--- src/rtl/nyan_keys_pkg.sv ---
// Shared definitions for the keyboard front-end: key count, code width
// and the layout of a single press/release event.
package nyan_keys_pkg;

    localparam int KEYS_DEFAULT = 61;
    localparam int KEY_CODE_W   = $clog2(KEYS_DEFAULT);

    // Event word as it travels through the event FIFO: press flag on top,
    // key index below.
    typedef struct packed {
        logic                  press;
        logic [KEY_CODE_W-1:0] code;
    } key_event_t;

endpackage

--- src/rtl/sync_fifo.sv ---
// Single-clock first-word-fall-through FIFO. The head word is visible on
// rd_data whenever the FIFO is not empty; a pop simply advances the head.
// DEPTH must be a power of two so the pointers wrap naturally.
module sync_fifo #(
    parameter int WIDTH = 8,
    parameter int DEPTH = 16
) (
    input  logic                     clk_i,
    input  logic                     rst_i,
    input  logic                     push,
    input  logic [WIDTH-1:0]         wr_data,
    input  logic                     pop,
    output logic [WIDTH-1:0]         rd_data,
    output logic                     full,
    output logic                     empty,
    output logic [$clog2(DEPTH):0]   level
);

    localparam int AW = $clog2(DEPTH);

    logic [WIDTH-1:0] mem [DEPTH];
    logic [AW-1:0]    wr_ptr;
    logic [AW-1:0]    rd_ptr;
    logic [AW:0]      count;
    logic             do_push;
    logic             do_pop;

    // A pop needs data present; a push into a full FIFO is allowed only
    // when the head is leaving on the same edge.
    always_comb begin
        do_pop  = pop && !empty;
        do_push = push && (!full || do_pop);
    end

    assign full    = (count == (AW+1)'(DEPTH));
    assign empty   = (count == '0);
    assign level   = count;
    assign rd_data = empty ? '0 : mem[rd_ptr];

    // Storage needs no reset; the head is masked to zero while empty.
    always_ff @(posedge clk_i) begin
        if (do_push) begin
            mem[wr_ptr] <= wr_data;
        end
    end

    // Pointer and occupancy bookkeeping; a simultaneous push and pop
    // leaves the occupancy unchanged.
    always_ff @(posedge clk_i or posedge rst_i) begin
        if (rst_i) begin
            wr_ptr <= '0;
            rd_ptr <= '0;
            count  <= '0;
        end else begin
            if (do_push) begin
                wr_ptr <= wr_ptr + AW'(1);
            end
            if (do_pop) begin
                rd_ptr <= rd_ptr + AW'(1);
            end
            case ({do_push, do_pop})
                2'b10:   count <= count + (AW+1)'(1);
                2'b01:   count <= count - (AW+1)'(1);
                default: count <= count;
            endcase
        end
    end

endmodule

--- src/rtl/key_event_encoder.sv ---
// Turns the debounced key-level vector into a stream of press/release
// events. A round-robin scanner visits one key per clock, compares it with
// the level last reported for that key and queues an event on a change.
// When the event FIFO cannot take the event the scanner waits on that key.
module key_event_encoder
    import nyan_keys_pkg::*;
#(
    parameter int KEYS       = KEYS_DEFAULT,
    parameter int FIFO_DEPTH = 16,
    parameter int CODE_W     = $clog2(KEYS)
) (
    input  logic                          clk_i,
    input  logic                          rst_i,
    input  logic [KEYS-1:0]               keys_i,
    output logic                          event_valid_o,
    input  logic                          event_ready_i,
    output logic [CODE_W-1:0]             event_code_o,
    output logic                          event_press_o,
    output logic [$clog2(FIFO_DEPTH):0]   fifo_level_o
);

    localparam int                EV_W     = CODE_W + 1;
    localparam logic [CODE_W-1:0] LAST_IDX = CODE_W'(KEYS - 1);

    logic [KEYS-1:0]   reported;
    logic [CODE_W-1:0] scan_idx;
    logic              cur_level;
    logic              mismatch;
    logic              fifo_full;
    logic              fifo_empty;
    logic              pop;
    logic              push;
    logic              advance;
    logic [EV_W-1:0]   push_data;
    logic [EV_W-1:0]   head_data;

    // Decide whether the key under the scanner produces an event this cycle
    // and whether the scanner may move on.
    always_comb begin
        cur_level = keys_i[scan_idx];
        mismatch  = (cur_level != reported[scan_idx]);
        pop       = !fifo_empty && event_ready_i;
        push      = mismatch && (!fifo_full || pop);
        advance   = !mismatch || push;
        push_data = {cur_level, scan_idx};
    end

    // Scanner position and per-key reported level; the reported level only
    // changes when its event actually enters the FIFO, so nothing is lost.
    always_ff @(posedge clk_i or posedge rst_i) begin
        if (rst_i) begin
            scan_idx <= '0;
            reported <= '0;
        end else begin
            if (advance) begin
                scan_idx <= (scan_idx == LAST_IDX) ? '0 : scan_idx + CODE_W'(1);
            end
            if (push) begin
                reported[scan_idx] <= cur_level;
            end
        end
    end

    sync_fifo #(
        .WIDTH (EV_W),
        .DEPTH (FIFO_DEPTH)
    ) u_event_fifo (
        .clk_i   (clk_i),
        .rst_i   (rst_i),
        .push    (push),
        .wr_data (push_data),
        .pop     (pop),
        .rd_data (head_data),
        .full    (fifo_full),
        .empty   (fifo_empty),
        .level   (fifo_level_o)
    );

    assign event_valid_o                 = !fifo_empty;
    assign {event_press_o, event_code_o} = head_data;

endmodule

--- config.mk ---
export PLATFORM = ihp-sg13g2
export DESIGN_NAME = key_event_encoder
export DESIGN_NICKNAME = d
export VERILOG_FILES = /design/src/rtl/nyan_keys_pkg.sv /design/src/rtl/sync_fifo.sv /design/src/rtl/key_event_encoder.sv
export SDC_FILE = /design/constraint.sdc
export NUM_CORES = 1
export LEC_CHECK = 0
export ABC_CLOCK_PERIOD_IN_PS = 4000
export BUFFER_PORTS_ARGS = -buffer_cell sg13g2_buf_2
export CAP_MARGIN = 20
export CORE_MARGIN = 18
export CORE_UTILIZATION = 30
export DETAILED_ROUTE_END_ITERATION = 12
export SETUP_SLACK_MARGIN = 0.15
export SLEW_MARGIN = 25
export SYNTH_ARGS = -nofsm -noshare
export SYNTH_HDL_FRONTEND = slang
export SYNTH_HIERARCHICAL = 1
export SYNTH_SLANG_ARGS = --single-unit
export TNS_END_PERCENT = 100
--- constraint.sdc ---
create_clock -name clk_i -period 4 [get_ports clk_i]
set_clock_uncertainty 0.15 [all_clocks]
set_input_delay 1.2 -clock clk_i [delete_from_list [all_inputs] [get_ports clk_i]]
set_output_delay 1.2 -clock clk_i [all_outputs]
set_load 0.005 [all_outputs]
==> results.py, run 1 <==
metrics = {
    "critical_path": {
        "cp_slowest_stage_delay_ns": 0.35,
        "cp.required_ns": 4.10,
        "ff2ff_setup_slack_ns": 0.65,
        "crit_fanout": 8,
        "reg2regPathDepth": 15,
        "cp_top_family": "simple AND/OR/NAND/NOR gates",
        "cp_num_buf_inv": 4,
        "crit_chain": "buf_2 > buf_1 > buf_1 > mux2_1 > nor2_1 > nor4_2 > a22oi_1 > o21ai_1 > or2_1 > xnor2_1 > nor2_1 > inv_1 > nor3_1 > nand2_1 > mux2_1",
        "reg2reg_from": "scan_idx[1]",
        "crit_path_start_kind": "register",
        "slowest_stage": "nand2_1",
        "crit_type": "register to register",
        "worstSetupEndpointType": "register",
        "worstPathArrival_ns": 3.45,
        "r2r-end": "u_event_fifo/mem[0][1]",
    },
    "cts": {
        "htree_num_levels": 5,
        "postCtsSetupBuffers": 0,
        "holdBufCountCts": 0,
        "clock-sinks": 192,
        "cts_root_buf": "buf_8",
        "cts_tree": "done",
        "clk_latency_ns": 0.38,
        "ctsLongestPathBuffers": 3,
        "cts.clk_slew.worst_paths_ns": 0.03,
        "cts_buffers": 49,
        "cts_resized": 0,
    },
    "yosys": {
        "ys_seq_area_frac": 0.464,
        "yosys-top-cells-area": "dfrbpq_1, mux2_1, mux4_1",
        "synthMuxAreaShare": 0.208,
        "ys_ff_latch": 192,
        "avgSynthCellArea_sq_um": 19.3,
        "synth_top_area_share": 0.464,
        "synth-xor-area-share": 0.00788,
        "synth-simple-area-share": 0.130,
        "synth-main-ff-cell": "dfrbpq_1",
        "yosys_warnings": 4,
        "synth_comb_area_leader": "multiplexers",
        "syn_area_sq_um": 20300,
        "synth_top_area_cell": "dfrbpq_1",
        "syn_inst": 1051,
        "ys_types": 40,
        "synth_compound_area_frac": 0.105,
    },
    "min_path": {
        "hold_path_end": "reported[32]",
        "hp-class": "register to register",
        "hold_depth": 2,
        "worstHoldStart": "reported[32]",
    },
    "drt": {
        "wl_per_cell_um": 31.9,
        "firstDrtPassIters": 4,
        "wl_metal2_mm": 21.0,
        "via_per_inst": 6.45,
        "wl_metal4_mm": 1.41,
        "dr_wl_metal3_mm": 18.8,
        "route.top_layer_used": "Metal4",
        "postRouteWirelength_mm": 41.2,
        "drc": 0,
        "vias": 8336,
        "ant_nets": 0,
        "drtIter0Drc": 478,
    },
    "sta": {
        "fin_tns_setup_ns": 0,
        "fin_crit_ns": 3.35,
        "period_share": 0.838,
        "worst_slew_margin_rel": 0.779,
        "finalHoldViolCount": 0,
        "fin_ws_ns": 0.650,
        "rsz0062_at_grt": "false",
        "worst_pin_slew_ns": 0.555,
        "fmax_mhz": 298,
        "hold_ws_ns": 0.152,
        "drv_fanout": 1,
        "drv_slew": 0,
        "setup-violations-final": 0,
    },
    "power": {
        "power_leakage_nw": 2900,
        "total_power_mw": 9.29,
        "cellPowerDensity_nw_per_um2": 413,
        "irDropWorstVdd_mv": 7.09,
    },
    "floorplan": {
        "ioPinCount": 77,
        "core_area_sq_um": 66600,
        "tap_cells": 0,
        "die_y_um": 296,
        "die_w_um": 296,
        "num_rows": 68,
        "start_util": 0.304,
        "die_area_sq_um": 87500,
    },
    "global_routing": {
        "grt_pass1_wl_mm": 62.8,
        "gr-usage-all-layers": 0.0612,
        "grt_max_degree": 17,
        "grt_overflow": 0,
        "first_global_vias": 8655,
        "grt_antenna_before_repair": 0,
    },
    "finish": {
        "area_growth_pct": 11.1,
        "fin_util": 0.338,
        "antennaDiodeCount": 0,
        "nets": 1358,
        "layout.cells.most_common_list": "dfrbpq_1, mux2_1, o21ai_1",
        "layout-drive-gt1-share": 0.120,
        "layout_commonest_cell": "dfrbpq_1",
        "finalInstanceArea_sq_um": 22500,
        "fin_cells": 1292,
    },
    "job": {
        "maxCapViolCount": 0,
    },
    "placement": {
        "numPortBuffers": 76,
        "place_area_sq_um": 21000,
        "dpl.cell_count": 1243,
        "dpl.hpwl_mm": 31.2,
        "pre_cts_ws_ns": 0.294,
        "place_congestion": 0.518,
    },
    "run_status": {
        "violations": "max-fanout violations",
        "status": "finished, violations left",
    },
}
## synthesized netlist by cell type, types with 3 or more instances
| library cell | n |
|---|---|
| nand2b_1 | 42 |
| or2_1 | 10 |
| mux2_1 | 148 |
| buf_16 | 4 |
| inv_2 | 3 |
| buf_1 | 28 |
| nor2_1 | 65 |
| nor2_2 | 8 |
| nand4_1 | 8 |
| and3_1 | 4 |
| buf_4 | 15 |
| xnor2_1 | 9 |
| a21oi_1 | 46 |
| nand2_1 | 76 |
| nand3_1 | 21 |
| nor4_2 | 5 |
| nor3_1 | 13 |
| mux4_1 | 40 |
| buf_2 | 25 |
| dfrbpq_1 | 192 |
| nor2b_1 | 14 |
| inv_1 | 31 |
| o21ai_1 | 147 |
| a21o_2 | 3 |
| and2_1 | 14 |
| nand3b_1 | 4 |
| a22oi_1 | 25 |
| or3_1 | 5 |
| buf_8 | 30 |
## kinds of logic after synthesis
family                    count (synthesis)
xor gates and xnor gates                 11
buffers and inverters                   136
other                                     1
DFF                                     192
and+or+nand+nor                         298
muxes                                   188
AOI/OAI and AO/OA                       225
## how the worst max path moves through the flow
| stage | startpoint | cells past startpoint | endpoint | slack [ns] |
|---|---|---|---|---|
| final | scan_idx[1] | 15 | u_event_fifo/mem[0][1] | 0.65 |
| after global placement | keys_i[56] | 13 | u_event_fifo/mem[3][4] | 0.35 |
| after CTS | scan_idx[1] | 14 | u_event_fifo/mem[0][2] | 0.61 |
| after floorplan | keys_i[48] | 15 | u_event_fifo/mem[11][0] | 0.77 |
| after detailed placement | keys_i[46] | 13 | u_event_fifo/mem[0][2] | 0.29 |
| after global routing | scan_idx[1] | 14 | u_event_fifo/mem[0][1] | 0.31 |
## worst register-to-register path: stages, from the launching register on
cell,delay [ns]
dfrbpq_1,0.32
buf_2,0.22
buf_1,0.17
buf_1,0.18
mux2_1,0.13
nor2_1,0.04
nor4_2,0.17
a22oi_1,0.11
o21ai_1,0.12
or2_1,0.27
xnor2_1,0.12
nor2_1,0.26
inv_1,0.17
nor3_1,0.25
nand2_1,0.35
mux2_1,0.22
## state kept, by name, indices dropped and copies added (netlist names)
name                 count
reported                61
scan_idx                 6
u_event_fifo/level       5
u_event_fifo/mem       112
u_event_fifo/rd_ptr      4
u_event_fifo/wr_ptr      4
## layout make-up
type / count / area, sq um
clock buffer: 49 / 1500
fill: 4213 / 44100
inverter: 34 / 191
multi-input combinational: 722 / 9120
sequential: 192 / 9410
tie: 112 / 813
timing repair buffer: 183 / 1480
## routing by layer
layer	up-vias	global-route usage
Metal1	4261	-
Metal2	3865	0.147
Metal3	210	0.102
Metal4	0	0.000534
Metal5	-	0
## report_power, final
group	internal [mW]	total (mW)	switching [mW]
Sequential	3.51	3.84	0.331
Combinational	1.62	3.66	2.05
Clock	1.19	1.79	0.603
Total	6.31	9.29	2.98
No activity file was read; power rests on OpenSTA's default activity.
==> run 2: changes to the inputs <==
--- a/config.mk
+++ b/config.mk
@@ -5,7 +5,7 @@
 export SDC_FILE = /design/constraint.sdc
 export NUM_CORES = 1
 export LEC_CHECK = 0
-export ABC_CLOCK_PERIOD_IN_PS = 4000
+export ABC_CLOCK_PERIOD_IN_PS = 3000
 export BUFFER_PORTS_ARGS = -buffer_cell sg13g2_buf_2
 export CAP_MARGIN = 20
 export CORE_MARGIN = 18
==> constraint.sdc (replaced) <==
create_clock -name clk_i -period 3 [get_ports clk_i]
set_clock_uncertainty 0.15 [all_clocks]
set_input_delay 0.9 -clock clk_i [delete_from_list [all_inputs] [get_ports clk_i]]
set_output_delay 0.9 -clock clk_i [all_outputs]
set_load 0.005 [all_outputs]
==> run 2 against run 1 <==
Against the previous run:
- the run still ends with max-fanout violations unresolved
- design area up 2.3%
- non-clock buffer count up 42
- first-iteration DRC count increased by 4.6%
- setup slack got worse by 0.36 ns
- via count increased by 2.1%
- flip-flop and latch count is the same
- wire length shrank 3.2%
- clock power is 32% higher
- final cell count rose by 3.3%
==> results.py, run 2 (synthesized netlist as in run 1, its figures left out) <==
metrics = {
    "job": {
        "maxCapViolCount": 0,
    },
    "global_routing": {
        "gr-usage-all-layers": 0.0588,
        "grt_pass1_wl_mm": 61.3,
        "first_global_vias": 8797,
        "grt_max_degree": 17,
        "grt_overflow": 0,
        "grt_antenna_before_repair": 0,
    },
    "floorplan": {
        "die_w_um": 296,
        "num_rows": 68,
        "start_util": 0.304,
        "die_area_sq_um": 87500,
        "ioPinCount": 77,
        "die_y_um": 296,
        "tap_cells": 0,
        "core_area_sq_um": 66600,
    },
    "sta": {
        "setup-violations-final": 0,
        "worst_slew_margin_rel": 0.780,
        "hold_ws_ns": 0.148,
        "drv_fanout": 1,
        "rsz0062_at_grt": "true",
        "fmax_mhz": 369,
        "period_share": 0.904,
        "fin_crit_ns": 2.71,
        "worst_pin_slew_ns": 0.552,
        "finalHoldViolCount": 0,
        "drv_slew": 0,
    },
    "finish": {
        "antennaDiodeCount": 0,
        "nets": 1400,
        "layout_commonest_cell": "dfrbpq_1",
        "largest_reg_flops": 112,
        "top_regs": "u_event_fifo/mem: 112 flops, reported: 61 flops, scan_idx: 6 flops",
        "area_growth_pct": 13.6,
        "top_register": "u_event_fifo/mem",
        "layout-drive-gt1-share": 0.145,
        "fin_util": 0.346,
        "layout.cells.most_common_list": "dfrbpq_1, mux2_1, o21ai_1",
    },
    "cts": {
        "clock-sinks": 192,
        "cts_tree": "done",
        "cts.clk_slew.worst_paths_ns": 0.03,
        "htree_num_levels": 5,
        "cts_buffers": 49,
        "ctsLongestPathBuffers": 3,
        "clk_latency_ns": 0.38,
        "cts_root_buf": "buf_8",
    },
    "critical_path": {
        "worstPathArrival_ns": 1.66,
        "crit_fanout": 7,
        "slowest_stage": "dfrbpq_2",
        "cp.required_ns": 1.95,
        "crit_chain": "buf_2 > buf_4 > mux4_1 > mux2_1 > o21ai_1 > a21oi_1 > buf_2",
        "worstSetupEndpointType": "primary output",
        "crit_type": "register to primary output",
        "crit_path_frequent_cell": "buf_2",
        "cp_slowest_stage_delay_ns": 0.27,
        "ff2ff_setup_slack_ns": 0.36,
        "crit_path_start_kind": "register",
    },
    "run_status": {
        "status": "finished, violations left",
        "violations": "max-fanout violations",
    },
    "drt": {
        "drc": 0,
        "drtIter0Drc": 500,
        "wl_per_cell_um": 29.9,
        "vias": 8508,
        "postRouteWirelength_mm": 39.9,
        "firstDrtPassIters": 4,
        "via_per_inst": 6.38,
        "ant_nets": 0,
    },
    "power": {
        "cellPowerDensity_nw_per_um2": 544,
        "p_int_mw": 8.58,
        "seqPwrFrac": 0.407,
        "p_sw_mw": 3.93,
        "p_clk_frac": 0.189,
        "power_leakage_nw": 2860,
        "comb_power_share": 0.403,
        "irDropWorstVdd_mv": 7.37,
        "p_sw_frac": 0.314,
    },
    "placement": {
        "dpl.hpwl_mm": 30.4,
        "numPortBuffers": 76,
        "place_congestion": 0.456,
    },
    "min_path": {
        "hp-class": "register to register",
    },
}
## run 2: what timing repair did
| item | 4_1_cts | 5_1_grt |
|---|---|---|
| resized for setup | 2 | 11 |
| endpoints found under the hold margin | 0 | 0 |
| setup buffers | 0 | 2 |
| hold buffers | 0 | 0 |
| endpoints found under the setup margin | 5 | 78 |
## run 2: critical path: cells and delay by family (launching register included)
family,cells,cell delay (ns)
buffers and inverters,3,0.45
AOI/OAI and AO/OA,2,0.19
DFF,1,0.27
muxes,2,0.37
## run 2: power by group through the flow
stage               Combinational, mW  Sequential [mW]  Clock [mW]
global route                     5.49             5.18        2.50
finish                           5.05             5.10        2.37
detailed placement               4.95             5.13           0
floorplan                        4.16             4.93           0
global placement                 4.88             5.12           0
CTS                              4.97             5.10        2.40
## run 2: cell type report
| class | instances | area (sq um) |
|---|---|---|
| Inverter | 34 | 191 |
| Clock buffer | 49 | 1500 |
| Multi-Input combinational cell | 722 | 9140 |
| Fill cell | 4222 | 43600 |
| Timing Repair Buffer | 225 | 1970 |
| Sequential cell | 192 | 9410 |
| Tie cell | 112 | 813 |
## run 2: final timing paths
path	from	to	depth (start not counted)
setup / recovery	u_event_fifo/rd_ptr[0]	event_press_o	7
min in group asynchronous	rst_i	reported[44]	2
max in group asynchronous	rst_i	reported[51]	5
hold / removal	reported[35]	reported[35]	2
setup reg to reg	scan_idx[2]	u_event_fifo/mem[1][3]	15
hold reg to reg	reported[35]	reported[35]	2
## run 2: per-stage QoR
| stage | cell area, sq um | setup TNS, ns | worst slack (ns) | power [mW] | std cells |
|---|---|---|---|---|---|
| after floorplan | 21100 | 0 | 0.159 | 9.10 | 1162 |
| after global placement | 21500 | -0.175 | -0.0463 | 9.99 | 1283 |
| after detailed placement | 21500 | -0.302 | -0.108 | 10.1 | 1283 |
| after CTS | 23000 | 0 | 0.207 | 12.5 | 1332 |
| after global routing | 23000 | 0 | 0.122 | 13.2 | 1334 |
| final | 23000 | 0 | 0.288 | 12.5 | 1334 |
## run 2: layer usage
layer   wire [um]  vias up  share of wire  track usage
Metal4       1180        0          0.030      0.00141
Metal3      17400      218           0.44       0.0933
Metal2      21200     3947           0.53        0.146
Metal5          0        -              0            0
Metal1          -     4343              -            -
==> run 3: changes to the inputs <==
--- a/config.mk
+++ b/config.mk
@@ -5,13 +5,15 @@
 export SDC_FILE = /design/constraint.sdc
 export NUM_CORES = 1
 export LEC_CHECK = 0
-export ABC_CLOCK_PERIOD_IN_PS = 3000
+export ABC_CLOCK_PERIOD_IN_PS = 2390
 export BUFFER_PORTS_ARGS = -buffer_cell sg13g2_buf_2
 export CAP_MARGIN = 20
 export CORE_MARGIN = 18
 export CORE_UTILIZATION = 30
 export DETAILED_ROUTE_END_ITERATION = 12
+export PLACE_DENSITY_LB_ADDON = 0.2
 export SETUP_SLACK_MARGIN = 0.15
+export SKIP_LAST_GASP = 1
 export SLEW_MARGIN = 25
 export SYNTH_ARGS = -nofsm -noshare
 export SYNTH_HDL_FRONTEND = slang
==> constraint.sdc (replaced) <==
create_clock -name clk_i -period 2.39 [get_ports clk_i]
set_clock_uncertainty 0.15 [all_clocks]
set_input_delay 0.717 -clock clk_i [delete_from_list [all_inputs] [get_ports clk_i]]
set_output_delay 0.717 -clock clk_i [all_outputs]
set_load 0.005 [all_outputs]
==> run 3 against run 2 <==
Against the previous run:
- the flow finishes with violations (max-fanout violations, negative setup slack)
- sequential share of layout area fell by 3.1 points
- power rose by 43%
- final cell count rose by 7.2%
- wire length rose by 10%
- non-clock buffer count rose by 96
- global-route usage rose by 0.62 points
- clock power rose by 27%
- count of clock-buffer cells in the layout did not move
- flip-flop and latch count did not move
- critical path type is now register to register
- largest power group is now combinational cells
==> results.py, run 3 (synthesized netlist as in run 1, its figures left out) <==
metrics = {
    "run_status": {
        "status": "finished, violations left",
        "violations": "max-fanout violations, negative setup slack",
    },
    "sta": {
        "fmax_mhz": 399,
        "fin_tns_setup_ns": -6.62,
        "rsz0062_at_grt": "true",
        "setup-violations-final": 115,
        "drv_fanout": 1,
        "drv_slew": 0,
        "hold_ws_ns": 0.150,
        "fin_crit_ns": 2.51,
        "fin_ws_ns": -0.118,
        "worst_pin_slew_ns": 0.333,
        "finalHoldViolCount": 0,
        "period_share": 1.05,
        "worst_slew_margin_rel": 0.867,
    },
    "critical_path": {
        "crit_chain": "buf_8 > buf_16 > mux2_1 > mux4_1 > nand3_1 > nand4_1 > nor3_2 > buf_8 > inv_8 > xnor2_1 > nor2_2 > buf_1 > inv_2 > nor3_2 > buf_8 > nand2_2 > buf_4 > mux2_1",
        "r2r-end": "u_event_fifo/mem[2][0]",
        "slowest_stage": "mux4_1",
        "crit_path_frequent_cell": "buf_8",
        "cp_num_buf_inv": 8,
        "cp_top_family": "simple AND/OR/NAND/NOR gates",
        "crit_type": "register to register",
        "ff2ff_setup_slack_ns": -0.12,
        "reg2reg_from": "scan_idx[1]",
        "cp.required_ns": 2.50,
        "cp_num_cells": 18,
        "cp_slowest_stage_delay_ns": 0.24,
        "crit_path_start_kind": "register",
        "worstSetupEndpointType": "register",
        "reg2regPathDepth": 18,
        "worstPathArrival_ns": 2.62,
        "crit_fanout": 6,
    },
    "finish": {
        "largest_reg_flops": 112,
        "area_growth_pct": 23.1,
        "antennaDiodeCount": 0,
        "fin_util": 0.374,
        "top_regs": "u_event_fifo/mem: 112 flops, reported: 61 flops, scan_idx: 6 flops",
        "layout_commonest_cell": "dfrbpq_1",
        "fill_cells": 4197,
        "top_register": "u_event_fifo/mem",
        "layout-drive-gt1-share": 0.204,
        "fin_cells": 1430,
        "nets": 1496,
        "layout.cells.most_common_list": "dfrbpq_1, o21ai_1, mux2_1",
    },
    "min_path": {
        "hold_depth": 2,
        "hp-class": "register to register",
        "hold_path_end": "reported[32]",
        "worstHoldStart": "reported[32]",
    },
    "power": {
        "total_power_mw": 17.8,
        "irDropWorstVdd_mv": 9.34,
        "cellPowerDensity_nw_per_um2": 715,
        "power_leakage_nw": 2770,
    },
    "cts": {
        "htree_num_levels": 5,
        "clock-sinks": 192,
        "clk_latency_ns": 0.38,
        "cts_buffers": 49,
        "cts.clk_slew.worst_paths_ns": 0.03,
        "cts_root_buf": "buf_8",
        "ctsLongestPathBuffers": 3,
        "cts_tree": "done",
        "holdBufCountCts": 0,
    },
    "global_routing": {
        "grt_overflow": 0,
        "grt_antenna_before_repair": 0,
        "first_global_vias": 9195,
        "grt_pass1_wl_mm": 66.0,
        "grt_max_degree": 17,
        "gr-usage-all-layers": 0.0651,
    },
    "drt": {
        "wl_metal4_um": 919,
        "firstDrtPassIters": 4,
        "drtIter0Drc": 372,
        "via_per_inst": 6.01,
        "dr_wl_metal3_mm": 20.3,
        "wl_per_cell_um": 30.7,
        "drc": 0,
        "ant_nets": 0,
        "wl_metal2_mm": 22.7,
        "postRouteWirelength_mm": 43.9,
        "vias": 8597,
    },
    "floorplan": {
        "num_rows": 68,
        "die_area_sq_um": 87500,
        "die_y_um": 296,
        "start_util": 0.304,
        "die_w_um": 296,
        "tap_cells": 0,
        "ioPinCount": 77,
        "core_area_sq_um": 66600,
    },
    "job": {
        "maxCapViolCount": 0,
    },
    "placement": {
        "dpl.hpwl_mm": 33.9,
        "numPortBuffers": 76,
        "place_congestion": 0.517,
        "dpl.cell_count": 1347,
    },
}
-- run 3: cell types whose count changed in the layout (fill, tap and decap cells not counted), moves of 3 or more --
cell	change
buf_1	+19
buf_16	+11
buf_2	+15
buf_4	+17
buf_8	+34
nand2_1	-9
nand2_2	+9
nor2_1	-3
nor2_2	+3
-- run 3: layout make-up --
class / count / area [sq um] / area share
Clock buffer: 49 / 1500 / 0.0603
Multi-Input combinational cell: 722 / 9210 / 0.369
Tie cell: 112 / 813 / 0.0326
Timing Repair Buffer: 321 / 3790 / 0.152
Inverter: 34 / 205 / 0.00822
Sequential cell: 192 / 9410 / 0.377
-- run 3: repair_timing --
| item | 4_1_cts | 5_1_grt |
|---|---|---|
| cloned | 0 | 0 |
| pin swaps | 14 | 33 |
| resized for setup | 62 | 53 |
| setup buffers | 18 | 16 |
| endpoints found under the setup margin | 175 | 191 |
-- run 3: through the flow --
step	setup WS (ns)	instance area, sq um
after floorplan	-0.223	21100
after global placement	-0.437	22400
after detailed placement	-0.469	22400
after CTS	-0.143	24500
after global routing	-0.293	24900
final	-0.118	24900
-- run 3: worst register-to-register path, delay by kind of cell (launching register included) --
family / cells / stage delay (ns)
multiplexers: 3 / 0.52
flip-flops: 1 / 0.21
buffers and inverters: 8 / 0.69
XOR/XNOR: 1 / 0.14
AND/OR/NAND/NOR: 6 / 0.70
-- run 3: power by group --
part / internal [mW] / switching (mW) / total (mW)
combinational: 4.49 / 3.95 / 8.45
sequential: 5.88 / 0.510 / 6.39
clock: 1.99 / 1.02 / 3.01
-- run 3: worst max path at each step --
stage / start / to / slack, ns
CTS: scan_idx[1] / u_event_fifo/mem[1][3] / -0.14
global route: scan_idx[1] / u_event_fifo/mem[1][6] / -0.29
global placement: keys_i[5] / u_event_fifo/mem[7][6] / -0.44
floorplan: keys_i[5] / u_event_fifo/mem[11][0] / -0.22
detailed placement: keys_i[7] / u_event_fifo/mem[7][6] / -0.47
finish: scan_idx[1] / u_event_fifo/mem[2][0] / -0.12
-- run 3: metal layers --
layer,share of wire,vias to the layer above,GRT usage
Metal3,0.46,102,0.111
Metal5,0.000068,-,0
Metal1,-,4546,-
Metal4,0.021,2,0
Metal2,0.52,3947,0.153
